**config.mk**
```make
export PLATFORM = asap7
export DESIGN_NAME = bitmap_row_scanner
export DESIGN_NICKNAME = d
export VERILOG_FILES = /design/src/rtl/bitmap_row_scanner.sv
export SDC_FILE = /design/constraint.sdc
export NUM_CORES = 1
export LEC_CHECK = 0
export ABC_AREA = 1
export BUFFER_PORTS_ARGS = -buffer_cell BUFx2_ASAP7_75t_R
export CAP_MARGIN = 20
export CORE_MARGIN = 2
export CORE_UTILIZATION = 56
export CORNER = TC
export DETAILED_ROUTE_END_ITERATION = 10
export PLACE_DENSITY = 0.81
export SYNTH_ARGS = -nofsm -noshare
export SYNTH_HDL_FRONTEND = slang
export SYNTH_SLANG_ARGS = --single-unit
```
**constraint.sdc**
```tcl
# times in ps, capacitances in fF
create_clock -name clk -period 580 [get_ports clk]
set_clock_uncertainty 15 [all_clocks]
set_input_delay 116 -clock clk [delete_from_list [all_inputs] [get_ports clk]]
set_output_delay 116 -clock clk [all_outputs]
set_load 0.5 [all_outputs]
```
**src/rtl/bitmap_row_scanner.sv**
```systemverilog
// ---------------------------------------------------------------------------
// bitmap_row_scanner
//   Streams a 1-bpp bitmap ROM out as RGB565 pixels in raster order.
//   The ROM is read one row at a time through a combinational row port.
//   Each row is captured into a shift register and then emitted over a
//   valid/ready handshake, with x/y coordinates and frame markers.
//
//   Optional build macro: BITMAP_MIRROR_EN
//     Adds the 'mirror' input. It is latched with start and held for the
//     frame. When it is latched high, each row is emitted right-to-left.
//
// Ports
//   clk         system clock
//   rst_n       synchronous reset, active low
//   start       frame request, only looked at while idle
//   mirror      (BITMAP_MIRROR_EN only) emit rows right-to-left
//   rom_addr    registered row address to the bitmap ROM
//   rom_q       row data from the ROM, bit [IMG_W-1] is x=0
//   pix_valid   pixel available
//   pix_ready   downstream accepts the pixel
//   pix_data    RGB565 pixel
//   pix_x       column of the presented pixel, in emit order
//   pix_y       row of the presented pixel
//   pix_sof     high with pixel (0,0)
//   pix_eol     high with the last pixel of a row
//   busy        high whenever a frame is in progress
//   frame_done  one-cycle pulse after the last pixel is accepted
// ---------------------------------------------------------------------------
module bitmap_row_scanner #(
   parameter int unsigned IMG_W    = 128,
   parameter int unsigned IMG_H    = 128,
   parameter logic [15:0] FG_COLOR = 16'hFFFF,
   parameter logic [15:0] BG_COLOR = 16'h0000
) (
   input  logic             clk,
   input  logic             rst_n,
   input  logic             start,
`ifdef BITMAP_MIRROR_EN
   input  logic             mirror,
`endif
   output logic [7:0]       rom_addr,
   input  logic [IMG_W-1:0] rom_q,
   output logic             pix_valid,
   input  logic             pix_ready,
   output logic [15:0]      pix_data,
   output logic [6:0]       pix_x,
   output logic [6:0]       pix_y,
   output logic             pix_sof,
   output logic             pix_eol,
   output logic             busy,
   output logic             frame_done
);

   localparam logic [1:0] ST_IDLE   = 2'd0;
   localparam logic [1:0] ST_FETCH  = 2'd1;
   localparam logic [1:0] ST_STREAM = 2'd2;

   localparam logic [6:0] LAST_X = 7'(IMG_W - 1);
   localparam logic [7:0] LAST_Y = 8'(IMG_H - 1);

   logic [1:0]       state,      state_d;
   logic [IMG_W-1:0] shreg,      shreg_d;
   logic [7:0]       rom_addr_d;
   logic             pix_valid_d;
   logic [15:0]      pix_data_d;
   logic [6:0]       pix_x_d;
   logic [6:0]       pix_y_d;
   logic             pix_sof_d;
   logic             pix_eol_d;
   logic             busy_d;
   logic             frame_done_d;

   // Row direction for the current frame.
   logic             mir_q;
`ifdef BITMAP_MIRROR_EN
   logic             mir_d;
`endif

   logic             first_bit_c;
   logic             next_bit_c;
   logic [IMG_W-1:0] shifted_c;
   logic             transfer_c;
   logic             last_x_c;
   logic             last_y_c;

   // Pixel selection: MSB-first normally, LSB-first when mirrored.
   always_comb begin
      first_bit_c = mir_q ? rom_q[0] : rom_q[IMG_W-1];
      next_bit_c  = mir_q ? shreg[1] : shreg[IMG_W-2];
      shifted_c   = mir_q ? (shreg >> 1) : (shreg << 1);
   end

   assign transfer_c = pix_valid & pix_ready;
   assign last_x_c   = (pix_x == LAST_X);
   assign last_y_c   = (rom_addr == LAST_Y);

   // Next-state and next-output logic.
   always_comb begin
      state_d      = state;
      shreg_d      = shreg;
      rom_addr_d   = rom_addr;
      pix_valid_d  = pix_valid;
      pix_data_d   = pix_data;
      pix_x_d      = pix_x;
      pix_y_d      = pix_y;
      pix_sof_d    = pix_sof;
      pix_eol_d    = pix_eol;
      frame_done_d = 1'b0;
`ifdef BITMAP_MIRROR_EN
      mir_d        = mir_q;
`endif

      case (state)
         ST_IDLE: begin
            if (start) begin
               rom_addr_d = 8'd0;
               state_d    = ST_FETCH;
`ifdef BITMAP_MIRROR_EN
               mir_d      = mirror;
`endif
            end
         end

         // rom_addr has been stable for a full cycle, so rom_q is valid here.
         ST_FETCH: begin
            shreg_d     = rom_q;
            pix_valid_d = 1'b1;
            pix_data_d  = first_bit_c ? FG_COLOR : BG_COLOR;
            pix_x_d     = 7'd0;
            pix_y_d     = 7'(rom_addr);
            pix_sof_d   = (rom_addr == 8'd0);
            pix_eol_d   = (LAST_X == 7'd0);
            state_d     = ST_STREAM;
         end

         ST_STREAM: begin
            if (transfer_c) begin
               if (!last_x_c) begin
                  // Next pixel of the same row, no bubble.
                  shreg_d    = shifted_c;
                  pix_data_d = next_bit_c ? FG_COLOR : BG_COLOR;
                  pix_x_d    = 7'(pix_x + 7'd1);
                  pix_sof_d  = 1'b0;
                  pix_eol_d  = (7'(pix_x + 7'd1) == LAST_X);
               end else begin
                  pix_valid_d = 1'b0;
                  pix_sof_d   = 1'b0;
                  pix_eol_d   = 1'b0;
                  if (last_y_c) begin
                     frame_done_d = 1'b1;
                     state_d      = ST_IDLE;
                  end else begin
                     // Single bubble cycle while the next row is fetched.
                     rom_addr_d = 8'(rom_addr + 8'd1);
                     state_d    = ST_FETCH;
                  end
               end
            end
         end

         default: begin
            state_d     = ST_IDLE;
            pix_valid_d = 1'b0;
         end
      endcase

      busy_d = (state_d != ST_IDLE);
   end

   // State and output registers.
   always_ff @(posedge clk) begin
      if (!rst_n) begin
         state      <= ST_IDLE;
         shreg      <= '0;
         rom_addr   <= 8'd0;
         pix_valid  <= 1'b0;
         pix_data   <= BG_COLOR;
         pix_x      <= 7'd0;
         pix_y      <= 7'd0;
         pix_sof    <= 1'b0;
         pix_eol    <= 1'b0;
         busy       <= 1'b0;
         frame_done <= 1'b0;
      end else begin
         state      <= state_d;
         shreg      <= shreg_d;
         rom_addr   <= rom_addr_d;
         pix_valid  <= pix_valid_d;
         pix_data   <= pix_data_d;
         pix_x      <= pix_x_d;
         pix_y      <= pix_y_d;
         pix_sof    <= pix_sof_d;
         pix_eol    <= pix_eol_d;
         busy       <= busy_d;
         frame_done <= frame_done_d;
      end
   end

`ifdef BITMAP_MIRROR_EN
   // Mirror flag, latched with start.
   always_ff @(posedge clk) begin
      if (!rst_n) begin
         mir_q <= 1'b0;
      end else begin
         mir_q <= mir_d;
      end
   end
`else
   assign mir_q = 1'b0;
`endif

endmodule

```
==> results of run 1 <==
-- flip-flops by register name, summed over array words and instances, names as in the netlist --
name and count:
pix_data 1, pix_x 7, busy 1, pix_sof 1, rom_addr 8, shreg 127, pix_y 7, frame_done 1
state 2, pix_valid 1, pix_eol 1
-- layout by cell type (no fill, tap or decap), types with 2 or more instances in the layout --
cell type	instances
INVx1	162
OR3x1	3
INVx6	2
NOR2x2	3
AOI21x1	146
INVx2	2
INVx3	5
DFFHQNx1	156
NAND3x1	2
NOR3x1	3
BUFx10	21
BUFx2	175
OAI21x1	140
AND3x1	136
BUFx6f	5
XOR2x2	3
OA21x2	18
BUFx24	2
AND2x2	5
BUFx3	8
NOR2x1	24
AO21x1	132
NAND2x1	160
-- cells by family after synthesis --
group                     count (synthesis)
buffers and inverters                   287
xor gates and xnor gates                  3
AOI/OAI and AO/OA                       437
and+or+nand+nor                         338
DFF                                     157
-- area by class of cell --
type | count | share of cell area [%]
Sequential cell | 157 | 29.7
Inverter | 167 | 4.83
Multi-Input combinational cell | 778 | 50.3
Clock buffer | 25 | 3.41
Clock inverter | 5 | 0.293
Timing Repair Buffer | 188 | 9.29
Tap cell | 114 | 2.16
-- worst paths after layout --
check,from,endpoint,slack (ps)
hold / removal,rom_q[0],shreg[0],46
setup reg to reg,pix_x[0],shreg[40],112
hold reg to reg,shreg[126],shreg[126],48
setup / recovery,pix_x[0],shreg[40],112
-- layer usage --
metal / up-vias / global-route usage [%] / wire (um)
M7: - / 0 / 0
M6: 0 / 0 / 0
M5: 2 / 2.70 / 138
M4: 109 / 3.63 / 375
M3: 667 / 16.0 / 1320
M2: 5588 / 21.6 / 1110
M1: 4148 / - / -
-- per-stage QoR --
step | total power [mW] | instance area, sq um | setup slack [ps] | utilization [%] | hold slack (ps)
global placement | 0.642 | 148 | 156 | 61.3 | 47.5
finish | 0.953 | 154 | 112 | 63.7 | 45.6
detailed placement | 0.643 | 148 | 154 | 61.3 | 48.2
floorplan | 0.613 | 140 | 262 | - | 46.6
CTS | 0.954 | 154 | 156 | 63.7 | 42.9
global route | 0.978 | 154 | 116 | 63.7 | 42.0
-- power by group --
part	switching, mW	internal (mW)	total [mW]
Sequential	0.00927	0.369	0.379
Clock	0.126	0.193	0.318
Combinational	0.168	0.0889	0.257
Total	0.302	0.651	0.953
-- tightest hold or removal path: cells and delay by family --
family | cells | cell delay [ps]
AO/OA/AOI/OAI | 1 | 11
AND/OR/NAND/NOR | 1 | 13
buffers and inverters | 1 | 16
==> flow_summary.json, run 1 <==
{
  "drt-initial-drc-count": 223,
  "slew_violations": 73,
  "yosysWarningCount": 1,
  "netlist_top_cells_area": "DFFHQNx1, AOI21x1, OAI21x1",
  "start_util_pct": 57.8,
  "drc": 0,
  "fin_cells": 1434,
  "regArea_sq_um": 45.8,
  "wl_um": 2950,
  "synth-compound-area-share_pct": 33.5,
  "grt_max_degree": 138,
  "syn_area_sq_um": 140,
  "ys_seq_area_share_pct": 32.7,
  "p_leak_nw": 134,
  "areaGrowthSynthToFinish_pct": 10.2,
  "slew_headroom_pct": -7.96,
  "drive_above_1_share_pct": 19.2,
  "dr_total_vias": 10500,
  "hp-class": "primary input to flop",
  "dp_cells": 1404,
  "synthAdderAreaFrac_pct": 0,
  "cts-htree-levels": 4,
  "critical-path-max-stage-delay_ps": 65,
  "yosys.area_share.simple_pct": 21.5,
  "core_area_sq_um": 242,
  "syn_nets": 1354,
  "cts_setup_buffers": 0,
  "path_cells": "NOR2x1 -> AND2x2 -> NAND2x1 -> NOR2x2 -> NOR2x2 -> BUFx6f -> NAND2x1 -> AOI21x1",
  "r2r_cells": 8,
  "cts.reportedPaths.clkPinSlew_ps": 15,
  "yosys.cell_count.top_type": "INVx1",
  "overflow": 0,
  "viasPerCell": 7.33,
  "setup_viol": 0,
  "ys.flop_type": "DFFHQNx1",
  "cts_tree": "done",
  "synth_xor_area_share_pct": 0.344,
  "multiInputGateArea_sq_um": 77.5,
  "cp-end-kind": "flop",
  "synth_cell_types": 24,
  "cp.depth": 8,
  "crit_path_max_fanout": 83,
  "place.detailed.hpwl_um": 1880,
  "firstDrtPassIters": 4,
  "ios": 175,
  "hold_viol": 0,
  "fillers": 1379,
  "ant_nets": 0,
  "power_density_mw_per_mm2": 6190,
  "vdd_drop_max_mv": 2.57,
  "port_buffers": 174,
  "fin_tns_setup_ps": 0,
  "nets": 1441,
  "synth_top_area_share_pct": 32.7,
  "criticalPathCategory": "flop to flop",
  "fp.dieH_um": 19.8,
  "max_freq_ghz": 2.14,
  "clockBufferDepth": 2,
  "numCtsBuffers": 17,
  "grt.total_usage_pct": 8.94,
  "grt_pass1_vias": 9258,
  "post_cts_resized": 0,
  "rsz0062_at_grt": "no",
  "fin_crit_sh_pct": 80.7,
  "violations": "slew limit",
  "dieArea_sq_um": 392,
  "start_kind": "flop",
  "synthCells": 1222,
  "globalplace.congestion": 0.529,
  "path_delay_family": "simple AND/OR/NAND/NOR gates",
  "worstPathArrival_ps": 525,
  "wl_per_cell_um": 2.06,
  "cts_root_buf": "BUFx4",
  "die_w_um": 19.8,
  "antennaDiodeCount": 0,
  "maxCapViolCount": 0,
  "syn_avg_cell_area_sq_um": 0.114,
  "synth_comb_area_leader": "compound AO/OA/AOI/OAI gates",
  "clock_sinks": 157,
  "yosysTopAreaCell": "DFFHQNx1",
  "path_buf_inv": 1,
  "crit_required_ps": 637,
  "synthArstFlopShare_pct": 0,
  "tightest_slew_ps": 345,
  "grt_pass1_wl_um": 4670,
  "status": "finished with violations",
  "insertion_delay_ps": 84,
  "min_path_cells": 3,
  "ys_seq_elements": 157,
  "critical-path-slowest-cell": "DFFHQNx1",
  "synth_common_cells": "INVx1, NAND2x1, DFFHQNx1, AOI21x1, OAI21x1",
  "fin_crit_ps": 468,
  "num_rows": 57,
  "cts_hold_buf": 0
}
(Power assumes the default switching activity.)
==> inputs of run 2 (changes only) <==
clock period = 440 ps   (was 580 ps; I/O delays follow)
==> flow_summary.json, run 2 (synthesis gave the netlist of run 1 again) <==
{
  "fin_crit_ps": 420,
  "regMostFlops": "shreg",
  "fin_crit_sh_pct": 95.5,
  "wl_m3_um": 1350,
  "slew_violations": 79,
  "placed_area_sq_um": 149,
  "slew_headroom_pct": -19.3,
  "setup_viol": 0,
  "dieArea_sq_um": 392,
  "globalplace.congestion": 0.550,
  "status": "finished with violations",
  "fillers": 1332,
  "insertion_delay_ps": 84,
  "tightest_slew_ps": 382,
  "p_leak_nw": 138,
  "regToRegEndpoint": "shreg[46]",
  "vdd_drop_max_mv": 3.38,
  "place_ws_ps": 46.7,
  "critical-path-max-stage-delay_ps": 66,
  "num_rows": 57,
  "ant_nets": 0,
  "fin_tns_setup_ps": 0,
  "final_cell_mix": "BUFx2, INVx1, NAND2x1, DFFHQNx1, AOI21x1",
  "max_freq_ghz": 2.38,
  "criticalPathCategory": "flop to flop",
  "die_w_um": 19.8,
  "wl_um": 2960,
  "p_total_mw": 1.26,
  "worstReg2RegStart": "pix_x[0]",
  "grt_pass1_vias": 9289,
  "ios": 175,
  "drc": 0,
  "antennaDiodeCount": 0,
  "start_util_pct": 57.8,
  "drt-initial-drc-count": 287,
  "m2Wirelength_um": 1080,
  "numCtsBuffers": 17,
  "finalInstanceArea_sq_um": 156,
  "place.detailed.hpwl_um": 1890,
  "critical-path-slowest-cell": "DFFHQNx1",
  "nets": 1448,
  "cts_tree": "done",
  "areaGrowthSynthToFinish_pct": 11.4,
  "wl_m4_um": 385,
  "maxCapViolCount": 0,
  "viasPerCell": 7.29,
  "grt_pass1_wl_um": 4720,
  "cts.reportedPaths.clkPinSlew_ps": 15,
  "clock_sinks": 157,
  "grt.total_usage_pct": 9.02,
  "top_regs": "shreg: 127 flops, rom_addr: 8 flops",
  "fin_cells": 1442,
  "post_cts_resized": 0,
  "drive_above_1_share_pct": 19.7,
  "hp-class": "primary input to flop",
  "hold_viol": 0,
  "largest_register_ffs": 127,
  "fin_ws_ps": 19.7,
  "crit_required_ps": 499,
  "cts-htree-levels": 4,
  "reg2reg_setup_slack_ps": 20,
  "dp_cells": 1405,
  "critPathLaunch": "pix_x[0]",
  "port_buffers": 174,
  "start_kind": "flop",
  "path_cells": "NOR2x1 -> AND2x2 -> NAND2x1 -> NOR2x2 -> BUFx24 -> OAI21x1 -> AOI21x1",
  "r2r_cells": 7,
  "power_density_mw_per_mm2": 8080,
  "cp-end-kind": "flop",
  "overflow": 0,
  "rsz0062_at_grt": "no",
  "violations": "slew limit",
  "clockBufferDepth": 2,
  "core_area_sq_um": 242,
  "firstDrtPassIters": 4,
  "mostFrequentLayoutCell": "BUFx2",
  "worstPathArrival_ps": 479,
  "critPathCapture": "shreg[46]",
  "grt_max_degree": 136,
  "dr_total_vias": 10500,
  "fp.dieH_um": 19.8,
  "wl_per_cell_um": 2.05,
  "cts_root_buf": "BUFx4",
  "crit_path_max_fanout": 135
}
[run 2: cell count changes in the layout (fill, tap and decap cells not counted), sizes merged]
cell	delta
CKINVDC	+1
BUF	+8
INV	-1
[run 2: worst min path at each step]
| stage | from | end | slack (ps) | cells after the start |
|---|---|---|---|---|
| after global placement | shreg[121] | shreg[121] | 47 | 3 |
| after floorplan | shreg[100] | shreg[100] | 47 | 3 |
| after CTS | rom_q[0] | shreg[0] | 14 | 3 |
| final | rom_q[0] | shreg[0] | 16 | 3 |
| after detailed placement | shreg[115] | shreg[115] | 48 | 3 |
| after global routing | rom_q[0] | shreg[0] | 12 | 3 |
[run 2: per-layer routing]
metal,vias to the layer above,share of wire (%),track usage [%]
M2,5562,37,21.4
M4,106,13,3.70
M3,674,45,16.2
M6,0,0,0
M1,4163,-,-
M5,2,4.9,3.01
M7,-,0,0
[run 2: worst max-delay path: cells and delay by family, from the launching register on]
kind,cells,cell delay (ps)
AOI/OAI and AO/OA,2,67
DFF,1,66
buffers and inverters,1,42
and+or+nand+nor,4,109
[run 2: repair_timing]
item	in CTS	in global routing
setup buffers	0	6
endpoints found under the setup margin	0	42
hold buffers	0	0
endpoints found under the hold margin	0	0
[run 2: report_power, final]
group | total [mW] | leakage [nW] | switching (mW) | internal [mW]
combinational | 0.343 | 94.8 | 0.222 | 0.121
sequential | 0.499 | 34.9 | 0.0123 | 0.487
clock | 0.417 | 8.29 | 0.166 | 0.250
[run 2: cell type report]
cell class,count,area [sq um],area share [%]
Multi-Input combinational cell,778,77.5,49.7
Sequential cell,157,45.8,29.4
Timing Repair Buffer,195,15.9,10.2
Inverter,167,7.44,4.77
Clock buffer,26,5.23,3.36
Tap cell,114,3.32,2.13
Clock inverter,5,0.642,0.412
[run 2: stage by stage]
| step | hold WS [ps] | utilization (%) |
|---|---|---|
| floorplan | 46.6 | - |
| global placement | 47.3 | 61.8 |
| detailed placement | 48.3 | 61.8 |
| CTS | 14.3 | 64.2 |
| global route | 12.1 | 64.4 |
| finish | 16.4 | 64.4 |
==> inputs of run 3 (changes only) <==
CTS_BUF_LIST = BUFx4_ASAP7_75t_R   (was unset)
==> flow_summary.json, run 3 (synthesis gave the netlist of run 1 again) <==
{
  "crit_path_max_fanout": 132,
  "fp.dieH_um": 19.8,
  "antennaDiodeCount": 0,
  "slew_violations": 93,
  "p_total_mw": 1.08,
  "fin_crit_ps": 434,
  "criticalPathCategory": "flop to flop",
  "cp-end-kind": "flop",
  "overflow": 0,
  "tightest_slew_ps": 422,
  "busiest_layer": "M2",
  "wl_um": 2950,
  "maxCapViolCount": 0,
  "violations": "slew limit",
  "drt-initial-drc-count": 247,
  "hp-class": "primary input to flop",
  "dr_total_vias": 10500,
  "ios": 175,
  "largest_register_ffs": 127,
  "cts_tree": "done",
  "wl_per_cell_um": 2.06,
  "place.detailed.hpwl_um": 1890,
  "die_w_um": 19.8,
  "cts_setup_buffers": 0,
  "nets": 1442,
  "path_cells": "NOR2x2 -> INVx3 -> OA21x2 -> NOR2x2 -> BUFx24 -> NAND2x1 -> AOI21x1",
  "cts_root_buf": "BUFx4",
  "p_leak_nw": 132,
  "grtUsagem2_pct": 21.2,
  "port_buffers": 174,
  "numCtsBuffers": 17,
  "reg2reg_setup_slack_ps": 6,
  "worstPathArrival_ps": 488,
  "core_area_sq_um": 242,
  "mostFrequentLayoutCell": "BUFx2",
  "firstDrtPassIters": 2,
  "start_util_pct": 57.8,
  "cts-htree-levels": 4,
  "rsz0062_at_grt": "no",
  "drive_above_1_share_pct": 19.4,
  "dieArea_sq_um": 392,
  "crit_top_cell": "NOR2x2",
  "cts_hold_buf": 0,
  "clockBufferDepth": 2,
  "fin_crit_sh_pct": 98.6,
  "grt_use_m3_pct": 16.2,
  "viasPerCell": 7.30,
  "num_rows": 57,
  "power_density_mw_per_mm2": 7070,
  "critical-path-slowest-cell": "DFFHQNx1",
  "grt.total_usage_pct": 8.97,
  "areaGrowthSynthToFinish_pct": 8.99,
  "slew_headroom_pct": -31.9,
  "globalplace.congestion": 0.550,
  "hold_ws_ps": 23.1,
  "grt_pass1_wl_um": 4700,
  "ant_nets": 0,
  "cts.reportedPaths.clkPinSlew_ps": 25,
  "regArea_sq_um": 45.8,
  "post_cts_resized": 0,
  "top_regs": "shreg: 127 flops, rom_addr: 8 flops",
  "vdd_drop_max_mv": 2.40,
  "max_freq_ghz": 2.31,
  "multiInputGateArea_sq_um": 77.5,
  "grt_use_m4_pct": 3.73,
  "clock_sinks": 157,
  "drc": 0,
  "critical-path-max-stage-delay_ps": 80,
  "start_kind": "flop",
  "fillers": 1351,
  "final_cell_mix": "BUFx2, INVx1, NAND2x1, DFFHQNx1, AOI21x1",
  "grt_pass1_vias": 9278,
  "hold_viol": 0,
  "regMostFlops": "shreg",
  "status": "finished with violations",
  "setup_viol": 0,
  "crit_required_ps": 494,
  "insertion_delay_ps": 76,
  "fin_tns_setup_ps": 0,
  "grt_max_degree": 136
}
-- run 3: critical path, delay by kind of cell, from the launching register on --
kind | cells | cell delay (ps)
AO/OA/AOI/OAI | 2 | 78
flip-flops | 1 | 80
buffers and inverters | 2 | 64
AND/OR/NAND/NOR | 3 | 119
-- run 3: cell type report --
cell class	count	share of cell area [%]
clock inverters	12	0.727
multi-input cells	778	50.8
clock buffers	19	1.27
flip-flops and latches	157	30.1
repair buffers	189	10.1
well taps	114	2.18
inverters	167	4.88
-- run 3: per-layer routing --
| metal | wire length (um) | vias up |
|---|---|---|
| M4 | 369 | 124 |
| M3 | 1320 | 650 |
| M7 | 0 | - |
| M5 | 148 | 2 |
| M2 | 1110 | 5550 |
| M1 | - | 4151 |
| M6 | 0 | 0 |
-- run 3: through the flow --
stage | cell area (sq um) | util (%) | instances | worst slack [ps]
global placement | 149 | 61.8 | 1405 | 50.5
detailed placement | 149 | 61.8 | 1405 | 46.7
finish | 152 | 63.0 | 1436 | 6.20
global route | 152 | 63.0 | 1436 | 0.320
floorplan | 140 | - | 1222 | 136
CTS | 152 | 63.0 | 1436 | 44.3
-- run 3: path summary, 6_finish.rpt --
path                  start        end  depth (start not counted)
setup / recovery   state[1]  shreg[81]                          7
hold / removal     rom_q[0]   shreg[0]                          3
setup reg to reg   state[1]  shreg[81]                          7
hold reg to reg   shreg[54]  shreg[54]                          3
-- run 3: where the power goes --
part,internal [mW],switching [mW],leakage [nW]
Clock,0.0878,0.155,3.23
Combinational,0.119,0.221,93.9
Sequential,0.482,0.0122,34.9
Total,0.689,0.389,132
